### src/rtl/bitfusion_pkg.sv
// Shared constants and types for the bit-fusion accumulator back end.
package bitfusion_pkg;

  localparam int ACC_W   = 28;
  localparam int OUT_W   = 8;
  localparam int SHIFT_W = 5;
  localparam int OUT_MAX = 127;
  localparam int OUT_MIN = -128;

  // Outcome of the saturation stage for one result
  typedef enum logic [1:0] {
    SAT_NONE = 2'd0,
    SAT_HIGH = 2'd1,
    SAT_LOW  = 2'd2
  } sat_e;

endpackage

### src/rtl/acc_requant_if.sv
// Accumulator-side and activation-side handshake bundle for acc_requant.
interface acc_requant_if #(
  parameter int ACC_W   = bitfusion_pkg::ACC_W,
  parameter int OUT_W   = bitfusion_pkg::OUT_W,
  parameter int SHIFT_W = bitfusion_pkg::SHIFT_W
);

  logic signed [ACC_W-1:0]   acc_in;
  logic                      acc_valid;
  logic                      acc_ready;
  logic        [SHIFT_W-1:0] shift_amt;
  logic                      relu_en;
  logic        [OUT_W-1:0]   out_data;
  logic                      out_valid;
  logic                      out_ready;

  // Producer of accumulations and consumer of activations
  modport master (
    output acc_in, acc_valid, shift_amt, relu_en, out_ready,
    input  acc_ready, out_data, out_valid
  );

  // The requantizer itself
  modport slave (
    input  acc_in, acc_valid, shift_amt, relu_en, out_ready,
    output acc_ready, out_data, out_valid
  );

endinterface

### src/rtl/requant_fifo.sv
// Small circular FIFO holding requantized activations; head is read straight
// from the storage registers so dout is stable while the FIFO is idle.
module requant_fifo #(
  parameter int DEPTH = 4,
  parameter int WIDTH = 8
) (
  input  logic                   clk,
  input  logic                   reset,
  input  logic                   push,
  input  logic                   pop,
  input  logic [WIDTH-1:0]       din,
  output logic [WIDTH-1:0]       dout,
  output logic [$clog2(DEPTH):0] count,
  output logic                   empty
);

  localparam int PTR_W = $clog2(DEPTH);
  localparam logic [PTR_W:0] FULL_COUNT = (PTR_W + 1)'(DEPTH);

  logic [WIDTH-1:0] mem [DEPTH];
  logic [PTR_W-1:0] rd_ptr;
  logic [PTR_W-1:0] wr_ptr;
  logic             do_push;
  logic             do_pop;

  assign empty   = (count == '0);
  assign do_pop  = pop & ~empty;
  assign do_push = push & ((count < FULL_COUNT) | do_pop);
  assign dout    = mem[rd_ptr];

  // Storage array; cleared on reset so the idle head reads as zero
  always_ff @(posedge clk or posedge reset) begin
    if (reset) begin
      for (int i = 0; i < DEPTH; i++) begin
        mem[i] <= '0;
      end
    end else if (do_push) begin
      mem[wr_ptr] <= din;
    end
  end

  // Pointers wrap naturally because DEPTH is a power of two
  always_ff @(posedge clk or posedge reset) begin
    if (reset) begin
      rd_ptr <= '0;
      wr_ptr <= '0;
      count  <= '0;
    end else begin
      if (do_push) begin
        wr_ptr <= wr_ptr + PTR_W'(1);
      end
      if (do_pop) begin
        rd_ptr <= rd_ptr + PTR_W'(1);
      end
      case ({do_push, do_pop})
        2'b10:   count <= count + (PTR_W + 1)'(1);
        2'b01:   count <= count - (PTR_W + 1)'(1);
        default: count <= count;
      endcase
    end
  end

  // Upstream flow control guarantees a push never meets a full FIFO
  assert property (@(posedge clk) disable iff (reset)
    push |-> ((count < FULL_COUNT) || do_pop));

endmodule

### src/rtl/acc_requant.sv
// Captures finished accumulations, clears the accumulator, and requantizes
// each value (ReLU, rounding shift, signed saturation) into an 8-bit
// activation queued in a small output FIFO.
module acc_requant #(
  parameter int ACC_W = bitfusion_pkg::ACC_W,
  parameter int OUT_W = bitfusion_pkg::OUT_W,
  parameter int DEPTH = 4
) (
  input  logic         clk,
  input  logic         reset,
  acc_requant_if.slave bus,
  output logic         acc_clear,
  output logic         sat_flag,
  output logic [7:0]   sat_cnt
);

  localparam int SHIFT_W = bitfusion_pkg::SHIFT_W;
  localparam int CNT_W   = $clog2(DEPTH) + 1;

  // Saturation bounds expressed at the widened datapath width
  localparam logic signed [ACC_W:0] SAT_HI = (ACC_W + 1)'((1 << (OUT_W - 1)) - 1);
  localparam logic signed [ACC_W:0] SAT_LO = -SAT_HI - (ACC_W + 1)'(1);

  logic                      accept;
  logic                      s1_valid;
  logic signed [ACC_W-1:0]   s1_acc;
  logic        [SHIFT_W-1:0] s1_shift;
  logic                      s1_relu;

  logic signed [ACC_W:0]     relu_val;
  logic signed [ACC_W:0]     round_bias;
  logic signed [ACC_W:0]     rounded;
  bitfusion_pkg::sat_e       sat_kind;
  logic        [OUT_W-1:0]   result;

  logic        [CNT_W-1:0]   fifo_count;
  logic                      fifo_empty;
  logic                      fifo_pop;

  // Space is reserved for the result already in stage 1, so the FIFO can
  // never overflow; only registered state feeds this decision.
  assign bus.acc_ready = ({1'b0, fifo_count} + {{CNT_W{1'b0}}, s1_valid})
                         < (CNT_W + 1)'(DEPTH);
  assign accept        = bus.acc_valid & bus.acc_ready;

  // Stage 1: capture the accumulation with its shift/ReLU settings and pulse the clear
  always_ff @(posedge clk or posedge reset) begin
    if (reset) begin
      s1_valid  <= 1'b0;
      s1_acc    <= '0;
      s1_shift  <= '0;
      s1_relu   <= 1'b0;
      acc_clear <= 1'b0;
    end else begin
      s1_valid  <= accept;
      acc_clear <= accept;
      if (accept) begin
        s1_acc   <= bus.acc_in;
        s1_shift <= bus.shift_amt;
        s1_relu  <= bus.relu_en;
      end
    end
  end

  // ReLU then round-half-up arithmetic shift, one bit wider than the input
  always_comb begin
    relu_val   = {s1_acc[ACC_W-1], s1_acc};
    if (s1_relu && s1_acc[ACC_W-1]) begin
      relu_val = '0;
    end
    round_bias = '0;
    rounded    = relu_val;
    if (s1_shift != '0) begin
      round_bias = (ACC_W + 1)'(1) << (s1_shift - SHIFT_W'(1));
      rounded    = (relu_val + round_bias) >>> s1_shift;
    end
  end

  // Clamp to the signed output range and classify the outcome
  always_comb begin
    sat_kind = bitfusion_pkg::SAT_NONE;
    result   = rounded[OUT_W-1:0];
    if (rounded > SAT_HI) begin
      sat_kind = bitfusion_pkg::SAT_HIGH;
      result   = SAT_HI[OUT_W-1:0];
    end else if (rounded < SAT_LO) begin
      sat_kind = bitfusion_pkg::SAT_LOW;
      result   = SAT_LO[OUT_W-1:0];
    end
  end

  // Sticky saturation flag and a counter that parks at its maximum
  always_ff @(posedge clk or posedge reset) begin
    if (reset) begin
      sat_flag <= 1'b0;
      sat_cnt  <= 8'd0;
    end else if (s1_valid && (sat_kind != bitfusion_pkg::SAT_NONE)) begin
      sat_flag <= 1'b1;
      if (sat_cnt != 8'hFF) begin
        sat_cnt <= sat_cnt + 8'd1;
      end
    end
  end

  assign fifo_pop      = bus.out_valid & bus.out_ready;
  assign bus.out_valid = ~fifo_empty;

  requant_fifo #(
    .DEPTH (DEPTH),
    .WIDTH (OUT_W)
  ) u_fifo (
    .clk   (clk),
    .reset (reset),
    .push  (s1_valid),
    .pop   (fifo_pop),
    .din   (result),
    .dout  (bus.out_data),
    .count (fifo_count),
    .empty (fifo_empty)
  );

endmodule

### src/flat_wrapper.sv
// flat-port wrapper written by rule: the top's interface ports become plain ports
module acc_requant_flat 
#(
  parameter int ACC_W = bitfusion_pkg::ACC_W,
  parameter int OUT_W = bitfusion_pkg::OUT_W,
  parameter int DEPTH = 4
)
  (clk, reset, acc_clear, sat_flag, sat_cnt, bus_acc_in, bus_acc_valid, bus_shift_amt, bus_relu_en, bus_out_ready, bus_acc_ready, bus_out_data, bus_out_valid);
  acc_requant_if #(.ACC_W(ACC_W), .OUT_W(OUT_W)) bus_i ();
  input  logic clk;
  input  logic reset;
  output logic acc_clear;
  output logic sat_flag;
  output logic [7:0] sat_cnt;
  input wire logic [$bits(bus_i.acc_in)-1:0] bus_acc_in;
  input wire logic [$bits(bus_i.acc_valid)-1:0] bus_acc_valid;
  input wire logic [$bits(bus_i.shift_amt)-1:0] bus_shift_amt;
  input wire logic [$bits(bus_i.relu_en)-1:0] bus_relu_en;
  input wire logic [$bits(bus_i.out_ready)-1:0] bus_out_ready;
  output wire logic [$bits(bus_i.acc_ready)-1:0] bus_acc_ready;
  output wire logic [$bits(bus_i.out_data)-1:0] bus_out_data;
  output wire logic [$bits(bus_i.out_valid)-1:0] bus_out_valid;
  assign bus_i.acc_in = bus_acc_in;
  assign bus_i.acc_valid = bus_acc_valid;
  assign bus_i.shift_amt = bus_shift_amt;
  assign bus_i.relu_en = bus_relu_en;
  assign bus_i.out_ready = bus_out_ready;
  assign bus_acc_ready = bus_i.acc_ready;
  assign bus_out_data = bus_i.out_data;
  assign bus_out_valid = bus_i.out_valid;
  acc_requant #(.ACC_W(ACC_W), .OUT_W(OUT_W), .DEPTH(DEPTH)) u_core (.clk(clk), .reset(reset), .bus(bus_i), .acc_clear(acc_clear), .sat_flag(sat_flag), .sat_cnt(sat_cnt));
endmodule
### config.mk
export PLATFORM = asap7
export DESIGN_NAME = acc_requant_flat
export DESIGN_NICKNAME = d
export VERILOG_FILES = /design/src/rtl/bitfusion_pkg.sv /design/src/rtl/acc_requant_if.sv /design/src/rtl/requant_fifo.sv /design/src/rtl/acc_requant.sv /design/src/flat_wrapper.sv
export SDC_FILE = /design/constraint.sdc
export NUM_CORES = 1
export LEC_CHECK = 0
export ABC_AREA = 1
export BUFFER_PORTS_ARGS = -buffer_cell BUFx4_ASAP7_75t_R
export CORE_MARGIN = 2
export CORE_UTILIZATION = 57
export CORNER = BC
export CTS_CLUSTER_SIZE = 24
export DETAILED_ROUTE_END_ITERATION = 16
export GPL_ROUTABILITY_DRIVEN = 0
export GPL_TIMING_DRIVEN = 0
export PLACE_DENSITY = 0.77
export SYNTH_ARGS = -nofsm -noshare
export SYNTH_HDL_FRONTEND = slang
export SYNTH_SLANG_ARGS = --single-unit
### constraint.sdc
# times in ps, capacitances in fF
create_clock -name clk -period 550 [get_ports clk]
set_clock_uncertainty 5 [all_clocks]
set_input_delay 55 -clock clk [delete_from_list [all_inputs] [get_ports clk]]
set_output_delay 55 -clock clk [all_outputs]
set_load 1 [all_outputs]
==> impl_metrics.py, run 1 <==
metrics = {
    "synthesis": {
        "avgSynthCellArea_um2": 0.114,
        "ys_ff_latch": 83,
        "synthFlopType": "DFFASRHQNx1",
        "netlist_instances": 1564,
        "yosys_warnings": 1,
        "yosysUniqueCellTypes": 39,
        "synthesis.area_um2": 179,
        "ys_async_sr_fraction": 1.00,
        "yosysSeqAreaShare": 0.176,
    },
    "layout": {
        "drive_above_1_share": 0.203,
        "fillerInstances": 1691,
        "regArea_um2": 31.5,
        "stdcell_count": 1915,
        "nNetsFinal": 1821,
        "diodes": 0,
        "multi_input_area_um2": 133,
        "area_growth_pct": 13.5,
    },
    "worst_setup_path": {
        "slowest_stage": "DFFASRHQNx1",
        "reg2reg_from": "u_core.s1_shift[2]$_DFFE_PP0P_",
        "ff2ff_path_depth": 32,
        "required_ps": 580,
        "cp.arrival_ps": 564,
        "endpoint_kind": "flop",
        "critPathMaxStageDelay_ps": 45,
        "path_common_cell": "NAND2x1",
        "cp-start-kind": "flop",
        "r2r_end": "u_core.sat_cnt[1]$_DFFE_PP0P_",
        "cp_max_fo": 10,
        "r2r_slack_ps": 16,
        "worst-setup-path-type": "flop to flop",
    },
    "clocking": {
        "clk_pin_slew_worst_paths_ps": 25,
        "htreeDepth": 3,
        "cts_root_buffer": "BUFx4",
        "tritoncts": "built",
        "cts.sinks": 83,
        "cts_buffers": 9,
        "clk_latency_ps": 51,
        "clockBufferDepth": 2,
    },
    "detailed_routing": {
        "wire_per_inst_um": 2.32,
        "via_per_inst": 7.48,
        "vias": 14320,
        "drc": 0,
        "wl_m4_um": 444,
        "wl_m2_um": 1470,
        "drtPass1Iterations": 4,
        "first_iter_violations": 236,
        "routed_wl_um": 4450,
        "final_antenna_net_count": 0,
        "wl_m3_um": 2410,
    },
    "timing": {
        "fin_crit_ps": 534,
        "drv_slew": 0,
        "fmax_mhz": 1870,
        "rsz0062_at_grt": "no",
        "layout_setup_ws_ps": 15.8,
        "fin_setup_tns_ps": 0,
        "slew_headroom": 0.786,
        "setup_viol": 0,
        "hold_viol_final": 0,
        "tightestPinTransition_ps": 68.6,
        "post-route-period-util": 0.971,
    },
    "placed_design": {
        "post-place-ws_ps": -70.0,
        "io_buffers": 57,
        "dpl.cell_count": 1833,
        "hpwl_um": 3810,
    },
    "global_route": {
        "grtUsagem2": 0.240,
        "grt.busiest_layer": "M3",
        "track_usage": 0.110,
        "grtUsagem4": 0.0195,
        "grt_use_m3": 0.247,
        "grt_pass1_wl_um": 6740,
        "grt_pass1_vias": 12562,
        "grt_overflow_total": 0,
        "grt_max_degree": 36,
    },
    "run_status": {
        "status": "finished clean",
    },
    "floorplanning": {
        "num_rows": 64,
        "die_y_um": 21.7,
        "fp.dieW_um": 21.7,
        "start_util": 0.587,
        "io_pins": 58,
        "core-area_um2": 304,
        "dieArea_um2": 471,
    },
    "power": {
        "power.share.sequential": 0.116,
        "vdd_drop_max_mv": 4.95,
        "switching_share": 0.577,
        "p_clk_frac": 0.039,
        "p_leak_nw": 118,
        "p_switching_mw": 2.28,
        "power_density_nw_per_um2": 19500,
        "pwr-share-comb": 0.845,
        "p_int_mw": 1.67,
    },
    "flow_run": {
        "drv_cap": 0,
    },
    "min_path": {
        "hold_class": "input port to asynchronous set/reset pin",
    },
}
## repair_timing
item                                    in CTS  in global routing
pin swaps                                   12                 57
hold buffers                                 0                  0
gates cloned                                 0                  0
setup buffers                                6                 61
endpoints found under the setup margin      37                 37
resized for setup                           13                 23
endpoints found under the hold margin        0                  0
## critical path, delay by kind of cell (launching register included)
kind / cells / cell delay (ps)
flops: 1 / 45
compound gates: 9 / 135
buf+inv: 8 / 116
simple gates: 15 / 201
## sequential cells by signal, summed over array words and instances, names as in the netlist
name,count
u_core.u_fifo.count,3
u_core.s1_relu,1
u_core.sat_cnt,8
u_core.u_fifo.rd_ptr,2
u_core.s1_shift,5
u_core.sat_flag,1
u_core.u_fifo.mem,32
u_core.acc_clear,1
u_core.s1_acc,28
u_core.u_fifo.wr_ptr,2
## area by class of cell
class                      instances  area share
sequential                        83       0.155
tie                               83      0.0179
inverter                         197      0.0440
multi-input combinational       1216       0.656
clock inverter                     6     0.00619
buffer                            66      0.0331
clock buffer                      10     0.00569
tap                              128      0.0184
timing repair buffer             126      0.0631
## cells in the final DEF (no fill, tap or decap), types with 10 or more instances in the layout
cell         instances
INVx2               16
NAND3x1             56
XOR2x2              44
AND2x2              22
DFFASRHQNx1         83
OAI21x1            229
BUFx4               71
BUFx6f              17
NOR2x1             237
BUFx2               31
INVx1              179
NOR3x1              18
NAND2x2             25
AOI21x1            231
OA21x2              10
TIEHIx1             83
AND3x1              19
NAND2x1            165
NOR2x2              19
AO21x1             115
BUFx3               68
## per-layer routing
layer	share of wire	vias to the layer above
M1	-	5493
M2	0.33	7851
M3	0.54	871
M4	0.10	103
M5	0.028	2
M6	0.00022	0
M7	0	-
## power by group through the flow
stage                     sequential (mW)  combinational (mW)  clock (mW)
final                               0.461                3.34       0.153
after detailed placement            0.469                3.16           0
after global routing                0.467                3.46       0.160
after floorplan                     0.460                2.77           0
after CTS                           0.461                3.19       0.153
after global placement              0.469                3.13           0
## logic make-up (layout without fill, tap and decap cells)
| family | after synthesis | count (layout) | synth area share |
|---|---|---|---|
| xor gates and xnor gates | 46 | 46 | 0.0413 |
| DFF | 83 | 83 | 0.176 |
| and+or+nand+nor | 567 | 567 | 0.320 |
| buffers and inverters | 264 | 405 | 0.0850 |
| other | 1 | 83 | 0.000245 |
| adders and majority gates | 7 | 7 | 0.00555 |
| AOI/OAI and AO/OA | 596 | 596 | 0.372 |
## worst max path at each step
stage | start | end
after global routing | u_core.s1_shift[2]$_DFFE_PP0P_ | u_core.sat_cnt[0]$_DFFE_PP0P_
after detailed placement | u_core.s1_shift[4]$_DFFE_PP0P_ | u_core.sat_cnt[1]$_DFFE_PP0P_
after CTS | u_core.s1_shift[3]$_DFFE_PP0P_ | u_core.sat_cnt[1]$_DFFE_PP0P_
final | u_core.s1_shift[2]$_DFFE_PP0P_ | u_core.sat_cnt[1]$_DFFE_PP0P_
after floorplan | u_core.s1_shift[4]$_DFFE_PP0P_ | u_core.sat_cnt[0]$_DFFE_PP0P_
after global placement | u_core.s1_shift[4]$_DFFE_PP0P_ | u_core.sat_cnt[0]$_DFFE_PP0P_
## stage by stage
| stage | total power, mW | cell area [um^2] | hold WS, ps | util |
|---|---|---|---|---|
| finish | 3.96 | 203 | 14.3 | 0.666 |
| global route | 4.09 | 203 | 13.3 | 0.666 |
| CTS | 3.80 | 196 | 14.9 | 0.644 |
| detailed placement | 3.63 | 192 | 32.0 | 0.632 |
| global placement | 3.60 | 192 | 32.2 | 0.630 |
| floorplan | 3.23 | 182 | 31.0 | - |
## cell usage after synthesis (2+ instances only)
library cell	number	share of area
MAJx2	6	0.0044
OAI21x1	229	0.15
BUFx12f	2	0.0029
OA21x2	10	0.0057
XOR2x2	44	0.040
BUFx6f	5	0.0041
NAND2x1	173	0.085
INVx1	184	0.045
NOR2x2	11	0.0090
INVx2	12	0.0039
NOR3x1	18	0.016
BUFx4f	3	0.0020
AO21x1	115	0.056
AO221x1	3	0.0024
BUFx4	5	0.0029
NAND2x2	17	0.014
BUFx5	7	0.0046
AND2x2	23	0.011
NOR3x2	2	0.0033
BUFx3	10	0.0049
NOR2x1	245	0.12
BUFx2	35	0.014
DFFASRHQNx1	83	0.18
NAND3x1	57	0.051
AOI21x1	231	0.15
OA211x2	2	0.0013
AND3x1	19	0.0093
XNOR2x2	2	0.0018
Note: power is estimated with default switching activity, not from simulation.
==> inputs of run 2 (changes only) <==
--- a/config.mk
+++ b/config.mk
@@ -5,14 +5,12 @@
 export SDC_FILE = /design/constraint.sdc
 export NUM_CORES = 1
 export LEC_CHECK = 0
-export ABC_AREA = 1
 export BUFFER_PORTS_ARGS = -buffer_cell BUFx4_ASAP7_75t_R
 export CORE_MARGIN = 2
 export CORE_UTILIZATION = 57
 export CORNER = BC
 export CTS_CLUSTER_SIZE = 24
 export DETAILED_ROUTE_END_ITERATION = 16
-export GPL_ROUTABILITY_DRIVEN = 0
 export GPL_TIMING_DRIVEN = 0
 export PLACE_DENSITY = 0.77
 export SYNTH_ARGS = -nofsm -noshare
==> impl_metrics.py, run 2 <==
metrics = {
    "run_status": {
        "status": "finished clean",
    },
    "synthesis": {
        "yosysTopAreaCell": "DFFASRHQNx1",
        "synth_simple_gate_area_share": 0.298,
        "yosysSeqAreaShare": 0.206,
        "synth_compound_area_frac": 0.351,
        "synth_xor_area_frac": 0.0720,
        "synth_top_area_frac": 0.206,
        "synth_most_common_cell": "AO21x1",
        "yosysUniqueCellTypes": 55,
        "synth.top_cells.by_area": "DFFASRHQNx1 21%, OA21x2 6.4%, AO21x1 6.3%",
        "synth_comb_area_leader": "compound AO/OA/AOI/OAI gates",
        "ys_async_sr_fraction": 1.00,
        "synthesis.area_um2": 153,
        "ys_ff_latch": 83,
        "synthFlopType": "DFFASRHQNx1",
        "synth_adder_area_share": 0.00134,
        "netlist_instances": 1239,
        "avgSynthCellArea_um2": 0.123,
        "yosys_warnings": 1,
        "yosys-top-cells-count": "110 x AO21x1, 96 x OA21x2, 91 x NAND2x1",
    },
    "floorplanning": {
        "io_pins": 58,
        "num_rows": 60,
        "core-area_um2": 264,
        "dieArea_um2": 415,
        "fp.dieW_um": 20.4,
        "die_y_um": 20.4,
        "start_util": 0.578,
    },
    "clocking": {
        "cts_buffers": 9,
        "cts.sinks": 83,
        "ctsHoldBuffers": 0,
        "clk_pin_slew_worst_paths_ps": 26,
        "cts_root_buffer": "BUFx4",
        "htreeDepth": 3,
        "clockBufferDepth": 2,
        "tritoncts": "built",
        "clk_latency_ps": 53,
    },
    "detailed_routing": {
        "final_antenna_net_count": 0,
        "wire_per_inst_um": 2.72,
        "via_per_inst": 8.54,
        "routed_wl_um": 4210,
        "drc": 0,
        "vias": 13251,
        "first_iter_violations": 436,
        "drtPass1Iterations": 5,
    },
    "layout": {
        "area_growth_pct": 13.4,
        "largest_register_ff_count": 32,
        "regMostFlops": "u_core.u_fifo.mem",
        "diodes": 0,
        "top_regs": "u_core.u_fifo.mem (32), u_core.s1_acc (28), u_core.sat_cnt (8)",
        "stdcell_count": 1551,
        "mostFrequentLayoutCells": "107 x AO21x1, 96 x OA21x2, 86 x NAND2x1",
        "final_util": 0.655,
        "drive_above_1_share": 0.416,
        "design_area_um2": 173,
        "nNetsFinal": 1465,
        "mostFrequentLayoutCell": "AO21x1",
    },
    "placed_design": {
        "hpwl_um": 3310,
        "gp_congestion": 0.640,
        "placed_cell_area_um2": 166,
        "post-place-ws_ps": -41.8,
        "io_buffers": 56,
        "dpl.cell_count": 1499,
    },
    "min_path": {
        "hold_class": "input port to asynchronous set/reset pin",
    },
    "global_route": {
        "grt_use_m3": 0.255,
        "grt_overflow_total": 0,
        "track_usage": 0.118,
        "grt_max_degree": 43,
        "grt_pass1_vias": 11456,
        "grt_pass1_wl_um": 6250,
        "grt.busiest_layer": "M2",
        "grtUsagem4": 0.0280,
        "grtUsagem2": 0.258,
    },
    "power": {
        "vdd_drop_max_mv": 8.59,
        "power_density_nw_per_um2": 21600,
        "p_leak_nw": 106,
    },
    "timing": {
        "fin_crit_ps": 545,
        "slew_headroom": 0.748,
        "hold_viol_final": 0,
        "drv_slew": 0,
        "layout_setup_ws_ps": 5.25,
        "tightestPinTransition_ps": 80.7,
        "post-route-period-util": 0.990,
        "setup_viol": 0,
        "fmax_mhz": 1840,
        "hold_ws_ps": 12.4,
    },
    "flow_run": {
        "drv_cap": 0,
    },
    "worst_setup_path": {
        "cp-start-kind": "flop",
        "cp.arrival_ps": 578,
        "endpoint_kind": "flop",
        "required_ps": 583,
        "cp_max_fo": 10,
        "worst-setup-path-type": "flop to flop",
    },
}
run 2: cell types whose count changed in the layout (fill, tap and decap cells not counted), sizes merged, moves of 55 or more:
| cell | previous run | this run |
|---|---|---|
| OR3 | 0 | 55 |
| AND2 | 23 | 81 |
| AOI21 | 231 | 31 |
| OA21 | 10 | 96 |
| NOR2 | 256 | 63 |
| OAI21 | 229 | 29 |
| INV | 200 | 77 |
| NAND2 | 190 | 92 |
run 2: stage by stage:
stage	power (mW)	setup TNS (ps)
after floorplan	3.04	0
after global placement	3.43	-1221
after detailed placement	3.45	-1250
after CTS	3.65	0
after global routing	3.84	-1.74
final	3.74	0
run 2: metal layers:
metal | wire length [um] | vias to the layer above
M1 | - | 4835
M2 | 1410 | 7173
M3 | 2160 | 1118
M4 | 513 | 125
M5 | 134 | 0
M6 | 0 | 0
M7 | 0 | -
run 2: area by class of cell:
cell class	count	area, um^2
Clock buffer	9	0.919
Fill cell	1469	91.2
Sequential cell	83	31.5
Clock inverter	7	1.68
Multi-Input combinational cell	987	111
Timing Repair Buffer	95	9.86
Tie cell	83	3.63
Buffer	93	7.99
Inverter	74	3.38
Tap cell	120	3.50
run 2: logic make-up after synthesis:
family,count (synthesis)
xor+xnor,68
fa+ha+maj,1
buf+inv,168
flops,83
other cells,1
simple gates,482
compound gates,436
run 2: worst paths after layout:
check / startpoint / endpoint / slack, ps / cells after the start
setup / recovery: u_core.s1_shift[2]$_DFFE_PP0P_ / u_core.u_fifo.mem[1]$_DFFE_PP0P_ / 5 / 21
hold / removal: reset / u_core.acc_clear$_DFF_PP0_ / 12 / 2
setup reg to reg: u_core.s1_shift[2]$_DFFE_PP0P_ / u_core.u_fifo.mem[1]$_DFFE_PP0P_ / 5 / 21
hold reg to reg: u_core.sat_cnt[7]$_DFFE_PP0P_ / u_core.sat_cnt[7]$_DFFE_PP0P_ / 32 / 1
max in group asynchronous: reset / u_core.s1_shift[4]$_DFFE_PP0P_ / 464 / 3
min in group clk: bus_acc_in[10] / u_core.s1_acc[10]$_DFFE_PP0P_ / 14 / 2
run 2: report_power, final:
group          switching [mW]  internal (mW)
Combinational            1.64           1.44
Sequential              0.109          0.391
Clock                   0.108         0.0527
Total                    1.86           1.89
run 2: critical path, cell delays in order, from the launching register on:
cell and delay (ps):
DFFASRHQNx1 52, BUFx6f 19, BUFx6f 15, BUFx3 23, OR4x1 37, XOR2x2 32
AOI22x1 21, OR4x1 37, AO211x2 19, OA211x2 26, BUFx3 18, AND3x1 16
AOI21x1 14, AND4x1 29, OA31x2 23, OA21x2 16, AND4x1 26, AND4x1 28
NOR2x1 11, AO221x1 24, BUFx3 18, AOI22x1 12
run 2: timing repair:
action | 4_1_cts | 5_1_grt
endpoints found under the setup margin | 37 | 35
pin swaps | 5 | 29
gates resized for setup | 9 | 21
setup buffers | 14 | 23
==> inputs of run 3 (changes only) <==
--- a/config.mk
+++ b/config.mk
@@ -11,7 +11,6 @@
 export CORNER = BC
 export CTS_CLUSTER_SIZE = 24
 export DETAILED_ROUTE_END_ITERATION = 16
-export GPL_TIMING_DRIVEN = 0
 export PLACE_DENSITY = 0.77
 export SYNTH_ARGS = -nofsm -noshare
 export SYNTH_HDL_FRONTEND = slang
==> impl_metrics.py, run 3 (same netlist as run 2, synthesis figures left out) <==
metrics = {
    "run_status": {
        "status": "finished clean",
    },
    "detailed_routing": {
        "wl_m4_um": 458,
        "first_iter_violations": 454,
        "routed_wl_um": 3900,
        "wl_m3_um": 2000,
        "drc": 0,
        "wl_m2_um": 1350,
        "drtPass1Iterations": 4,
        "final_antenna_net_count": 0,
        "wire_per_inst_um": 2.61,
        "via_per_inst": 8.61,
        "vias": 12823,
    },
    "global_route": {
        "grt_pass1_vias": 11123,
        "grt_max_degree": 45,
        "grt_pass1_wl_um": 5930,
        "grt_overflow_total": 0,
        "track_usage": 0.109,
    },
    "power": {
        "pwr-share-comb": 0.810,
        "vdd_drop_max_mv": 10.9,
        "p_clk_frac": 0.043,
        "p_total_mw": 3.65,
        "power_density_nw_per_um2": 21800,
        "p_leak_nw": 101,
        "p_switching_mw": 1.80,
        "power.share.sequential": 0.147,
        "p_int_mw": 1.84,
        "switching_share": 0.495,
    },
    "placed_design": {
        "dpl.cell_count": 1462,
        "hpwl_um": 2980,
        "gp_congestion": 0.691,
        "io_buffers": 57,
    },
    "timing": {
        "fin_crit_ps": 546,
        "post-route-period-util": 0.992,
        "fmax_mhz": 1830,
        "hold_viol_final": 0,
        "setup_viol": 0,
        "tightestPinTransition_ps": 208,
        "drv_slew": 0,
        "slew_headroom": 0.350,
        "hold_ws_ps": 14.0,
    },
    "clocking": {
        "clk_latency_ps": 53,
        "cts_root_buffer": "BUFx4",
        "cts.sinks": 83,
        "clockBufferDepth": 2,
        "htreeDepth": 3,
        "ctsHoldBuffers": 0,
        "clk_pin_slew_worst_paths_ps": 25,
        "tritoncts": "built",
        "cts_buffers": 9,
    },
    "floorplanning": {
        "io_pins": 58,
        "num_rows": 60,
        "core-area_um2": 264,
        "dieArea_um2": 415,
        "start_util": 0.578,
        "die_y_um": 20.4,
        "fp.dieW_um": 20.4,
    },
    "layout": {
        "drive_above_1_share": 0.388,
        "top_regs": "u_core.u_fifo.mem (32), u_core.s1_acc (28), u_core.sat_cnt (8)",
        "regMostFlops": "u_core.u_fifo.mem",
        "diodes": 0,
        "mostFrequentLayoutCells": "109 x AO21x1, 96 x OA21x2, 89 x NAND2x1",
        "mostFrequentLayoutCell": "AO21x1",
        "largest_register_ff_count": 32,
        "stdcell_count": 1490,
        "nNetsFinal": 1404,
        "area_growth_pct": 9.94,
    },
    "worst_setup_path": {
        "worst-setup-path-type": "flop to flop",
        "required_ps": 583,
        "reg2reg_from": "u_core.s1_shift[3]$_DFFE_PP0P_",
        "cp_max_fo": 37,
        "r2r_end": "u_core.sat_cnt[1]$_DFFE_PP0P_",
        "cp-start-kind": "flop",
        "ff2ff_path_depth": 18,
        "r2r_slack_ps": 4,
        "cp.arrival_ps": 578,
        "endpoint_kind": "flop",
    },
    "min_path": {
        "min_from": "bus_acc_in[3]",
        "hold_path_depth": 2,
        "hold_class": "input port to flop",
        "min_to": "u_core.s1_acc[3]$_DFFE_PP0P_",
    },
    "flow_run": {
        "drv_cap": 0,
    },
}
-- run 3: cell types whose count changed in the layout (fill, tap and decap cells not counted), sizes merged --
cell	delta
BUF	-62
AO22	+1
-- run 3: what timing repair did --
action                                  4_1_cts  5_1_grt
endpoints found under the setup margin        0       36
setup buffers                                 0        9
resized for setup                             0       16
-- run 3: worst max-delay path by stage --
| stage | cells past startpoint | endpoint | start | slack, ps |
|---|---|---|---|---|
| floorplan | 22 | u_core.u_fifo.mem[9]$_DFFE_PP0P_ | u_core.s1_relu$_DFFE_PP0P_ | 6 |
| global placement | 18 | u_core.u_fifo.mem[26]$_DFFE_PP0P_ | u_core.s1_shift[4]$_DFFE_PP0P_ | 4 |
| detailed placement | 18 | u_core.u_fifo.mem[9]$_DFFE_PP0P_ | u_core.s1_shift[4]$_DFFE_PP0P_ | 6 |
| CTS | 19 | u_core.u_fifo.mem[9]$_DFFE_PP0P_ | u_core.s1_shift[3]$_DFFE_PP0P_ | 2 |
| global route | 18 | u_core.sat_cnt[1]$_DFFE_PP0P_ | u_core.s1_shift[3]$_DFFE_PP0P_ | -1 |
| finish | 18 | u_core.sat_cnt[1]$_DFFE_PP0P_ | u_core.s1_shift[3]$_DFFE_PP0P_ | 4 |
-- run 3: worst max-delay path: stages (launching register included) --
cell	delay, ps
DFFASRHQNx1	49
BUFx6f	24
NOR2x2	31
NAND2x1	25
OR5x1	41
AO22x2	28
OR3x1	23
OA221x2	28
OR4x1	31
AND3x1	17
AO221x2	32
OA33x2	31
OA21x2	16
OR4x1	25
OR5x1	32
AOI211x1	16
AO22x2	25
OR4x1	18
XNOR2x1	16
-- run 3: area by class of cell --
cell class / instances / area, um^2
flip-flops and latches: 83 / 31.5
repair buffers: 126 / 12.8
well taps: 120 / 3.50
clock inverters: 7 / 1.62
tie cells: 83 / 3.63
multi-input cells: 988 / 110
fillers: 1461 / 96.4
inverters: 74 / 3.41
clock buffers: 9 / 0.919
-- run 3: power groups by stage --
stage,logic (mW),clock network (mW),registers (mW)
after CTS,2.87,0.160,0.536
after floorplan,2.54,0,0.497
after global routing,3.04,0.166,0.543
final,2.96,0.159,0.535
after global placement,2.85,0,0.541
after detailed placement,2.87,0,0.544
-- run 3: metal layers --
layer / share of wire / global-route usage
M2: 0.35 / 0.252
M3: 0.51 / 0.234
M4: 0.12 / 0.0199
M5: 0.022 / 0.0197
M6: 0.00051 / 0
M7: 0 / 0
-- run 3: per-stage QoR --
step / utilization / area [um^2] / setup WS (ps) / setup TNS, ps
after floorplan: - / 156 / 6.39 / 0
after global placement: 0.619 / 164 / 4.38 / 0
after detailed placement: 0.619 / 164 / 6.16 / 0
after CTS: 0.629 / 166 / 1.52 / 0
after global routing: 0.635 / 168 / -1.25 / -2.26
final: 0.635 / 168 / 4.16 / 0
